**src/rtl/multicycle_control_fsm.sv**
```systemverilog
// multicycle_control_fsm: FETCH/DECODE/EXEC/MEM/WB sequencer for the multi-cycle RV32I core,
// with memory wait-state handling, timeout watchdog and retired-instruction counter.
module multicycle_control_fsm #(
  parameter int MEM_TIMEOUT = 16,
  parameter int CNT_W       = 32
) (
  input  logic             clk,
  input  logic             rst_n,
  input  logic [6:0]       opcode,
  input  logic             mem_ready,
  output logic             mem_req,
  output logic             mem_we,
  output logic             i_or_d,
  output logic             ir_write,
  output logic             pc_write,
  output logic             branch,
  output logic             alu_src_a,
  output logic [1:0]       alu_src_b,
  output logic [1:0]       alu_op,
  output logic             reg_write,
  output logic             mem_to_reg,
  output logic [2:0]       state,
  output logic             halted,
  output logic             bus_error,
  output logic             illegal,
  output logic [CNT_W-1:0] instr_retired
);
  typedef enum logic [2:0] {
    FETCH  = 3'd0,
    DECODE = 3'd1,
    EXEC   = 3'd2,
    MEM    = 3'd3,
    WB     = 3'd4,
    TRAP   = 3'd7
  } state_e;
  localparam int WW = (MEM_TIMEOUT > 1) ? $clog2(MEM_TIMEOUT) : 1;
  localparam logic [WW-1:0] WAIT_LAST = WW'(MEM_TIMEOUT - 1);
  state_e           state_q, state_d;
  logic [WW-1:0]    wait_q, wait_d;
  logic [CNT_W-1:0] instr_retired_q, instr_retired_d;
  logic             bus_error_q, bus_error_d;
  logic             illegal_q, illegal_d;
  logic             retire, waiting, timeout;
  logic             is_r, is_i, is_lw, is_sw, is_beq, legal;
  assign is_r    = opcode == 7'b0110011;
  assign is_i    = opcode == 7'b0010011;
  assign is_lw   = opcode == 7'b0000011;
  assign is_sw   = opcode == 7'b0100011;
  assign is_beq  = opcode == 7'b1100011;
  assign legal   = is_r | is_i | is_lw | is_sw | is_beq;
  // Last permitted wait cycle of an access; a miss here abandons it.
  assign timeout = (MEM_TIMEOUT != 0) && (wait_q == WAIT_LAST);
  always_comb begin
    state_d     = state_q;
    bus_error_d = bus_error_q;
    illegal_d   = illegal_q;
    retire      = 1'b0;
    waiting     = 1'b0;
    {mem_req, mem_we, i_or_d, ir_write, pc_write, branch, alu_src_a} = '0;
    alu_src_b   = 2'b00;
    alu_op      = 2'b00;
    reg_write   = 1'b0;
    mem_to_reg  = 1'b0;
    halted      = 1'b0;
    case (state_q)
      FETCH: begin
        mem_req   = 1'b1;
        alu_src_b = 2'b01;
        ir_write  = mem_ready;
        pc_write  = mem_ready;
        waiting   = !mem_ready;
        state_d   = mem_ready ? DECODE : timeout ? TRAP : FETCH;
        bus_error_d = bus_error_q | (!mem_ready & timeout);
      end
      DECODE: begin
        state_d   = legal ? EXEC : TRAP;
        illegal_d = illegal_q | !legal;
      end
      EXEC: begin
        alu_src_a = 1'b1;
        alu_src_b = (is_r | is_beq) ? 2'b00 : 2'b10;
        alu_op    = (is_r | is_i) ? 2'b10 : is_beq ? 2'b01 : 2'b00;
        branch    = is_beq;
        retire    = is_beq;
        state_d   = (is_r | is_i) ? WB : (is_lw | is_sw) ? MEM : is_beq ? FETCH : TRAP;
        illegal_d = illegal_q | !legal;
      end
      MEM: begin
        mem_req   = 1'b1;
        i_or_d    = 1'b1;
        mem_we    = is_sw;
        waiting   = !mem_ready;
        retire    = mem_ready & is_sw;
        state_d   = mem_ready ? (is_sw ? FETCH : WB) : timeout ? TRAP : MEM;
        bus_error_d = bus_error_q | (!mem_ready & timeout);
      end
      WB: begin
        reg_write  = 1'b1;
        mem_to_reg = is_lw;
        retire     = 1'b1;
        state_d    = FETCH;
      end
      TRAP: halted = 1'b1;
      default: begin
        state_d   = TRAP;
        illegal_d = 1'b1;
      end
    endcase
    wait_d          = (state_d != state_q) ? '0 : waiting ? wait_q + WW'(1) : wait_q;
    instr_retired_d = instr_retired_q + CNT_W'(retire);
    // Reset must silence the memory port before the clock ever ticks.
    if (!rst_n) begin
      {mem_req, mem_we, i_or_d, ir_write, pc_write, branch, alu_src_a} = '0;
      {alu_src_b, alu_op, reg_write, mem_to_reg, halted} = '0;
    end
  end
  always_ff @(posedge clk or negedge rst_n) begin
    if (!rst_n) begin
      state_q         <= FETCH;
      wait_q          <= '0;
      instr_retired_q <= '0;
      bus_error_q     <= 1'b0;
      illegal_q       <= 1'b0;
    end else begin
      state_q         <= state_d;
      wait_q          <= wait_d;
      instr_retired_q <= instr_retired_d;
      bus_error_q     <= bus_error_d;
      illegal_q       <= illegal_d;
    end
  end
  assign state         = state_q;
  assign bus_error     = bus_error_q;
  assign illegal       = illegal_q;
  assign instr_retired = instr_retired_q;
endmodule

```
**config.mk**
```make
export PLATFORM = ihp-sg13g2
export DESIGN_NAME = multicycle_control_fsm
export DESIGN_NICKNAME = d
export VERILOG_FILES = /design/src/rtl/multicycle_control_fsm.sv
export SDC_FILE = /design/constraint.sdc
export NUM_CORES = 1
export LEC_CHECK = 0
export ABC_AREA = 1
export BUFFER_PORTS_ARGS = -buffer_cell sg13g2_buf_2
export CORE_MARGIN = 25
export CORE_UTILIZATION = 57
export CTS_CLUSTER_DIAMETER = 40
export DETAILED_ROUTE_END_ITERATION = 7
export PLACE_DENSITY_LB_ADDON = 0.1
export SLEW_MARGIN = 40
export SYNTH_ARGS = -nofsm -noshare
export SYNTH_HDL_FRONTEND = slang
export SYNTH_SLANG_ARGS = --single-unit
```
**constraint.sdc**
```tcl
create_clock -name clk -period 8.4 [get_ports clk]
set_input_delay 1.68 -clock clk [delete_from_list [all_inputs] [get_ports clk]]
set_output_delay 1.68 -clock clk [all_outputs]
set_load 0.03 [all_outputs]
```
==> summary.md, run 1 <==
| Metric | Value |
|---|---|
| Grt Metal2 use | 13.9% |
| Pwr/cell area | 79.4 nW/µm² |
| Final ANT Viol Nets | 0 |
| Setup crit start kind | input pin |
| Initial antenna violation count | 0 |
| Clock transition at path regs | 0.04 ns |
| Min-Delay Path Class | flip-flop to flip-flop |
| Worst-path maximum fanout | 4 |
| Status | complete, no violations |
| GRT Total Usage | 5.58% |
| Fin util | 73.1% |
| TritonCTS buffer count | 9 |
| First-pass GRT wire length | 10.8 mm |
| Most frequent cells in the layout | buf_2, dfrbpq_1, inv_1 |
| Congestion Overflow GR | 0 |
| Worst skew pair latency | 0.23 ns |
| I/O pin cnt | 61 |
| Metal3 GRT Util | 8.98% |
| Yosys reg bits | 41 |
| DP Wirelength | 5.63 mm |
| Worst r2r src | state[1] |
| Layout cell share with drive strength beyond 1 | 27.0% |
| Worst r2r dst | instr_retired[31] |
| Largest net degree at the start of global routing | 9 |
| Crit. Startpoint | opcode[0] |
| Critical Path AT | 2.36 ns |
| GR Util Metal4 | 0% |
| Grt peak-use layer | Metal2 |
| R2r setup slk | 5.59 ns |
| Post-Syn Area | 3710 µm² |
| Die height | 131 µm |
| Bufs on Longest Clock Path | 2 |
| Final net count | 316 |
| Worst-margin pin slew | 0.259 ns |
| R2R depth | 15 |
| Core area | 6060 µm² |
| Worst vdd ir | 0.699 mV |
| DIE WIDTH | 131 µm |
| Pre-Repair DR Iteration Count | 4 |
| CTS tree | done |
| Hold Buf Count CTS | 0 |
| Avg Cell Area, Syn | 16.0 µm² |
| Row Count | 20 |
| Seq/Total Area, Yosys | 54.2% |
| CP Capture Point | mem_to_reg |
| Yosys top cell by area | dfrbpq_1 |
| Most common library cell in the layout ignoring fill and taps | buf_2 |
| Max-cap violations | 0 |
| P_leak | 0.122 µW |
| RSZ-0062 raised after global routing | no |
| Data required time of the worst path | 6.72 ns |
| # DRC | 0 |
| Top post-synthesis cells by area | dfrbpq_1, nor2_1, inv_1 |
| Period Utilization, post-route | 48.2% |
| Slew headroom | 89.7% |
| Max Clock Freq | 247 MHz |
| Post-Synthesis Cells | 231 |
| Vias per cell | 5.32 |
| Finish-stage setup viols | 0 |
| Die area | 17100 µm² |
| Final Hold Viols | 0 |
| TNS Setup | 0 ns |
| Routed Wire Length | 6.73 mm |
| Worst hold slack | 0.296 ns |
| Area Growth Syn to Fin | 19.6% |
| Cts repair resizes | 0 |
| Share of the synthesized area in the top cell type | 54.2% |
| Final Max Tran Viols | 0 |
| Worst hold stages | 1 |
| Via count | 1653 |
| Vias in the first global route | 1731 |
| Max-fanout violation count | 0 |
| Routed len/inst | 21.6 µm |
| H-tree levels | 3 |
| Synthesized Nets | 241 |
| Crit path time final | 4.04 ns |
| 1st-iter DRT viols | 101 |
| CTS Sinks | 41 |
| Syn. warnings | 1 |
| N_taps | 0 |
| Antenna cells | 0 |
| CTS root buffer | buf_4 |
| Starting Density | 61.2% |
| I/O Buffers | 60 |
| Critical path endpoint category | output pin |
| Post-CTS Setup Bufs | 0 |
| Critical path class | input pin to output pin |
| Clock Skew | 0.00622 ns |
| Synth unique cells | 23 |
| Final GP Congestion | 0.502 |
-- cell families (layout without fill, tap and decap cells) --
kind of cell	count (synthesis)	in the layout	share of synthesized area, %
XOR/XNOR	21	21	8.22
AO/OA/AOI/OAI	21	21	5.29
flip-flops	41	41	54.2
AND/OR/NAND/NOR	112	112	26.4
buffers and inverters	36	116	5.92
-- critical path: stages --
cell and delay, ns:
buf_2 0.06, nand2_2 0.05, inv_2 0.03, nand2_2 0.06, nor2_2 0.09, inv_1 0.07
nor2_1 0.09, and3_1 0.13, buf_2 0.11
-- synthesized netlist by cell type --
cell	n
a21oi_1	15
a221oi_1	1
and2_1	1
and3_1	3
buf_1	2
buf_8	1
dfrbpq_1	41
inv_1	32
inv_2	1
nand2_1	24
nand2_2	5
nand2b_1	3
nand3_1	14
nand3b_1	1
nand4_1	3
nor2_1	37
nor2_2	4
nor2b_1	9
nor3_1	3
nor3_2	5
o21ai_1	5
xnor2_1	11
xor2_1	10
-- sequential cells by signal, indices dropped and copies added (netlist names) --
name           cells
instr_retired     32
wait_q             4
state              3
bus_error          1
illegal            1
-- area by class of cell --
| cell class | count | area, µm² |
|---|---|---|
| clock buffers | 9 | 131 |
| clock inverters | 7 | 38.1 |
| fillers | 303 | 1630 |
| inverters | 33 | 181 |
| multi-input cells | 154 | 1480 |
| flip-flops and latches | 41 | 2010 |
| repair buffers | 67 | 595 |
-- layer usage --
layer / vias up / part of all wire, % / wire length, µm
Metal3: 12 / 43 / 2920
Metal2: 729 / 56 / 3770
Metal1: 912 / - / -
Metal5: - / 0 / 0
Metal4: 0 / 0.71 / 48
-- how the worst min path moves through the flow --
stage / from / endpoint / slack, ns
6_report: instr_retired[3] / instr_retired[3] / 0.30
5_1_grt: instr_retired[1] / instr_retired[1] / 0.32
4_1_cts: instr_retired[3] / instr_retired[3] / 0.30
3_5_place_dp: instr_retired[3] / instr_retired[3] / 0.28
3_3_place_gp: instr_retired[8] / instr_retired[8] / 0.28
2_1_floorplan: wait_q[0] / wait_q[0] / 0.27
-- metrics by stage --
| stage | instance area (µm²) | setup WS [ns] | instances | power, µW |
|---|---|---|---|---|
| global route | 4430 | 3.98 | 311 | 362 |
| floorplan | 3710 | 4.17 | 231 | 264 |
| finish | 4430 | 4.36 | 311 | 352 |
| detailed placement | 4260 | 4.12 | 295 | 269 |
| global placement | 4260 | 4.26 | 295 | 269 |
| CTS | 4430 | 4.36 | 311 | 354 |
-- power by group --
group          switching (µW)  internal, µW
logic                    4.78          2.21
registers               0.284           258
clock network            44.2          41.8
No activity file was read; power rests on OpenSTA's default activity.
==> inputs of run 2 (changes only) <==
- CORE_UTILIZATION: 57 -> 53
- clock period: 8.4 -> 4 ns (I/O delays scaled with it)
==> summary.md, run 2 (synthesis gave the netlist of run 1 again) <==
| Metric | Value |
|---|---|
| Status | complete, no violations |
| Max Clock Freq | 316 MHz |
| DIE WIDTH | 134 µm (+2.3%) |
| H-tree levels | 3 (unchanged) |
| 1st-iter DRT viols | 73 (-28%) |
| Cts repair resizes | 0 (unchanged) |
| Clock transition at path regs | 0.05 ns (about the same) |
| CTS Sinks | 41 (unchanged) |
| Fillers | 344 (+14%) |
| Via count | 1579 (-4.5%) |
| N_taps | 0 (unchanged) |
| Largest net degree at the start of global routing | 9 (unchanged) |
| Worst skew pair latency | 0.23 ns (about the same) |
| Worst-margin pin slew | 0.281 ns (+0.0220 ns) |
| Critical Path AT | 3.27 ns (+0.91 ns) |
| Most common library cell in the layout ignoring fill and taps | buf_2 |
| Multi-input gate area | 1480 µm² (unchanged) |
| Pwr/cell area | 166 nW/µm² (+110%) |
| Pre-Repair DR Iteration Count | 4 (unchanged) |
| Critical path class | input pin to flip-flop |
| Final ANT Viol Nets | 0 (unchanged) |
| Power share of the clock group | 24.4% (about the same) |
| Slew headroom | 88.8% (-0.88 points) |
| Wire length on Metal4 | 17 µm (-65%) |
| TritonCTS buffer count | 9 (unchanged) |
| Starting Density | 56.2% (-4.9 points) |
| Final Max Tran Viols | 0 (unchanged) |
| Data required time of the worst path | 4.10 ns (-2.62 ns) |
| Worst hold stages | 2 (+1) |
| Vias per cell | 5.08 (-4.5%) |
| Core area | 6590 µm² (+8.8%) |
| Routed Wire Length | 6.80 mm (+0.95%) |
| TNS Setup | 0 ns (unchanged) |
| Final GP Congestion | 0.500 (-0.30%) |
| Storage cell area | 2010 µm² (unchanged) |
| R2R depth | 14 (-1) |
| Max-fanout violation count | 0 (unchanged) |
| Final Hold Viols | 0 (unchanged) |
| Metal2 WL | 3.84 mm (+2.0%) |
| Layout cell share with drive strength beyond 1 | 27.0% (unchanged) |
| Congestion Overflow GR | 0 (unchanged) |
| Area Growth Syn to Fin | 19.6% (unchanged) |
| CTS root buffer | buf_4 |
| Setup crit start kind | input pin |
| GRT Total Usage | 5.58% (about the same) |
| Power share of the combinational group | 2.0% (about the same) |
| Most frequent cells in the layout | buf_2, dfrbpq_1, inv_1 |
| Power Internal | 635 µW (+110%) |
| DP Wirelength | 5.75 mm (+2.2%) |
| Metal3 routed WL | 2.94 mm (+0.65%) |
| Min-Delay Path Class | flip-flop to flip-flop |
| Worst-path maximum fanout | 5 (+1) |
| Critical path endpoint category | flip-flop |
| Bufs on Longest Clock Path | 2 (unchanged) |
| Worst hold slack | 0.286 ns (-0.00983 ns) |
| Switch share | 13.9% (-0.085 points) |
| Die area | 17900 µm² (+4.6%) |
| Finish-stage setup viols | 0 (unchanged) |
| Sw power | 103 µW (+110%) |
| Row Count | 21 (+5.0%) |
| Max-cap violations | 0 (unchanged) |
| CTS tree | done |
| Crit path time final | 3.16 ns |
| First-pass GRT wire length | 11.0 mm (+2.3%) |
| Worst vdd ir | 1.39 mV (+99%) |
| P_leak | 0.155 µW (+27%) |
| # DRC | 0 (unchanged) |
| I/O Buffers | 60 (unchanged) |
| RSZ-0062 raised after global routing | no |
| Period Utilization, post-route | 79.1% |
| Routed len/inst | 21.9 µm (+0.95%) |
| Max reg flops | 32 (unchanged) |
| Antenna cells | 0 (unchanged) |
| Vias in the first global route | 1707 (-1.4%) |
| Final net count | 316 (unchanged) |
| Clock Skew | 0.00789 ns (+0.00167 ns) |
| Post-CTS Setup Bufs | 0 (unchanged) |
| Hold Buf Count CTS | 0 (unchanged) |
| Die height | 134 µm (+2.3%) |
| Share of power burned in registers | 73.6% (about the same) |
| Initial antenna violation count | 0 (unchanged) |
| I/O pin cnt | 61 (unchanged) |
[run 2: cell counts in the layout (fill, tap and decap cells not counted)]
No cell type changed its count.
[run 2: worst paths after layout]
| path | start | endpoint | slack (ns) |
|---|---|---|---|
| max in group asynchronous | rst_n | instr_retired[7] | 2.30 |
| min in group asynchronous | rst_n | instr_retired[27] | 0.96 |
| min reg2reg | bus_error | bus_error | 0.29 |
| max reg2reg | state[1] | instr_retired[31] | 1.19 |
| min | bus_error | bus_error | 0.29 |
| max | opcode[2] | instr_retired[31] | 0.84 |
[run 2: power by group through the flow]
stage / registers (µW) / clock network (µW) / logic, µW
after floorplan: 550 / 0 / 3.87
after global placement: 550 / 0 / 14.6
after detailed placement: 550 / 0 / 15.0
after CTS: 543 / 185 / 15.1
after global routing: 542 / 203 / 16.4
final: 543 / 180 / 14.8
[run 2: metrics by stage]
stage               setup WS, ns  cell area [µm²]  std cells  util [%]  total power [µW]
floorplan                   1.07             3710        231         -               554
global placement           0.757             4260        295      64.7               565
detailed placement         0.609             4260        295      64.7               565
CTS                        0.842             4430        311      67.2               744
global route               0.451             4430        311      67.2               762
finish                     0.835             4430        311      67.2               738
[run 2: area by class of cell]
| class | count | share of cell area [%] |
|---|---|---|
| Timing Repair Buffer | 67 | 13.4 |
| Inverter | 33 | 4.09 |
| Multi-Input combinational cell | 154 | 33.4 |
| Sequential cell | 41 | 45.3 |
| Clock inverter | 7 | 0.860 |
| Clock buffer | 9 | 2.95 |
[run 2: per-layer routing]
metal,global-route usage (%),vias up,part of all wire [%]
Metal1,-,912,-
Metal4,0,0,0.25
Metal2,14.1,661,57
Metal5,0,-,0
Metal3,8.82,6,43
[run 2: critical path, stage by stage]
cell and delay (ns):
buf_2 0.06, nor2_2 0.06, nand2_2 0.08, nor2_2 0.10, nand3_1 0.13, nand2_2 0.07, nand4_1 0.24, nor3_2 0.20
nand4_1 0.27, nor3_2 0.20, nand4_1 0.29, nor3_2 0.20, nand3_1 0.24, nor3_2 0.18, nand3_1 0.10, nand2_1 0.05
==> inputs of run 3 (changes only) <==
- CORE_UTILIZATION: 53 -> 48
- clock period: 4 -> 2.55 ns (I/O delays scaled with it)
==> summary.md, run 3 (synthesis gave the netlist of run 1 again) <==
| Metric | Value |
|---|---|
| Final net count | 322 (+1.9%) |
| H-tree levels | 3 (unchanged) |
| Pwr/cell area | 259 nW/µm² (+56%) |
| Post-CTS Setup Bufs | 0 (unchanged) |
| TritonCTS buffer count | 9 (unchanged) |
| Pre-Repair DR Iteration Count | 4 (unchanged) |
| N_taps | 0 (unchanged) |
| Finish-stage setup viols | 0 (unchanged) |
| Critical Path AT | 2.35 ns (-0.92 ns) |
| Most frequent cells in the layout | buf_2, dfrbpq_1, inv_1 |
| Crit path time final | 2.24 ns |
| 1st-iter DRT viols | 62 (-15%) |
| First-pass GRT wire length | 10.3 mm (-6.3%) |
| Dpl cells | 301 (+2.0%) |
| Final GP Congestion | 0.517 (+3.4%) |
| DP Wirelength | 5.45 mm (-5.3%) |
| Final Hold Viols | 0 (unchanged) |
| Most common library cell in the layout ignoring fill and taps | buf_2 |
| Core area | 7260 µm² (+10%) |
| CTS tree | done |
| Starting Density | 51.0% (-5.2 points) |
| Row Count | 22 (+4.8%) |
| Worst-path maximum fanout | 4 (-1) |
| Cts repair resizes | 0 (unchanged) |
| Final ANT Viol Nets | 0 (unchanged) |
| Metal2 WL | 3.55 mm (-7.7%) |
| Data required time of the worst path | 2.66 ns (-1.44 ns) |
| Wire length on Metal4 | 22 µm (+29%) |
| Fin util | 61.6% (-5.6 points) |
| I/O pin cnt | 61 (unchanged) |
| Die height | 138 µm (+3.2%) |
| CTS root buffer | buf_4 |
| Worst vdd ir | 1.76 mV (+26%) |
| Bufs on Longest Clock Path | 2 (unchanged) |
| P_leak | 0.189 µW (+22%) |
| Die area | 19000 µm² (+6.5%) |
| Layout cell share with drive strength beyond 1 | 26.5% (-0.51 points) |
| Min-Delay Path Class | flip-flop to flip-flop |
| Max-cap violations | 0 (unchanged) |
| I/O Buffers | 60 (unchanged) |
| Clock transition at path regs | 0.05 ns (about the same) |
| Fillers | 416 (+21%) |
| Via count | 1617 (+2.4%) |
| Area Growth Syn to Fin | 20.8% |
| Routed Wire Length | 6.63 mm (-2.5%) |
| Fin cells | 317 (+1.9%) |
| Antenna cells | 0 (unchanged) |
| Slew headroom | 90.7% (+1.9 points) |
| Largest net degree at the start of global routing | 9 (unchanged) |
| Max Clock Freq | 447 MHz |
| Congestion Overflow GR | 0 (unchanged) |
| Vias per cell | 5.10 (+0.47%) |
| Setup crit start kind | input pin |
| Max-fanout violation count | 0 (unchanged) |
| Hold Buf Count CTS | 0 (unchanged) |
| Period Utilization, post-route | 87.8% |
| Final Max Tran Viols | 0 (unchanged) |
| # DRC | 0 (unchanged) |
| GRT Total Usage | 4.83% (-0.75 points) |
| Clock Skew | 0.00515 ns (-0.00274 ns) |
| Multi-input gate area | 1480 µm² (unchanged) |
| Initial antenna violation count | 0 (unchanged) |
| DIE WIDTH | 138 µm (+3.2%) |
| Critical path endpoint category | flip-flop |
| Status | complete, no violations |
| Routed len/inst | 20.9 µm (-4.4%) |
| Vias in the first global route | 1688 (-1.1%) |
| Metal3 routed WL | 3.05 mm (+4.1%) |
| RSZ-0062 raised after global routing | no |
| Worst skew pair latency | 0.23 ns (about the same) |
| Critical path class | input pin to flip-flop |
| Storage cell area | 2010 µm² (unchanged) |
| Max reg flops | 32 (unchanged) |
| CTS Sinks | 41 (unchanged) |
| Worst-margin pin slew | 0.233 ns (-0.0477 ns) |
-- run 3: cell types whose count changed in the layout (fill, tap and decap cells not counted), sizes merged --
cell,delta
buf,+6
-- run 3: final timing paths --
| path | startpoint | to | slack [ns] | cells after the start |
|---|---|---|---|---|
| min reg2reg | bus_error | bus_error | 0.29 | 2 |
| max in group asynchronous | rst_n | instr_retired[1] | 1.32 | 4 |
| min in group asynchronous | rst_n | instr_retired[29] | 0.68 | 2 |
| max reg2reg | state[1] | instr_retired[31] | 0.37 | 14 |
| max | opcode[0] | instr_retired[31] | 0.31 | 17 |
| min | bus_error | bus_error | 0.29 | 2 |
-- run 3: final cells by class --
| class | count | share of cell area, % |
|---|---|---|
| Timing Repair Buffer | 73 | 14.3 |
| Clock inverter | 7 | 0.851 |
| Clock buffer | 9 | 2.92 |
| Inverter | 33 | 4.05 |
| Multi-Input combinational cell | 154 | 33.0 |
| Sequential cell | 41 | 44.9 |
-- run 3: power breakdown --
part	internal, µW	switching, µW	total (µW)
clock	138	146	284
combinational	7.28	15.7	23.0
sequential	851	1.06	852
-- run 3: critical path, stage by stage --
cell and delay (ns):
buf_2 0.06, nand2_2 0.05, inv_2 0.03, nand2_2 0.05, nor2_2 0.09, nand3_1 0.14
nand2_2 0.07, nand4_1 0.14, nor3_2 0.11, nand4_1 0.18, nor3_2 0.11, nand4_1 0.15
nor3_2 0.10, nand3_1 0.21, nor3_2 0.18, nand3_1 0.11, nand2_1 0.05
-- run 3: per-stage QoR --
step	total power [µW]	setup slack, ns	setup TNS [ns]	hold slack [ns]	area [µm²]
after global routing	1190	0.0654	0	0.295	4480
after global placement	886	0.143	0	0.272	4310
after floorplan	869	-0.0905	-0.283	0.274	3710
after CTS	1170	0.291	0	0.289	4480
after detailed placement	886	0.0561	0	0.276	4310
final	1160	0.311	0	0.286	4480
-- run 3: routing by layer --
metal   GRT usage [%]  up-vias  part of all wire (%)
Metal2           11.3      682                    54
Metal4              0        0                  0.33
Metal1              -      926                     -
Metal3           8.32        9                    46
Metal5              0        -                     0
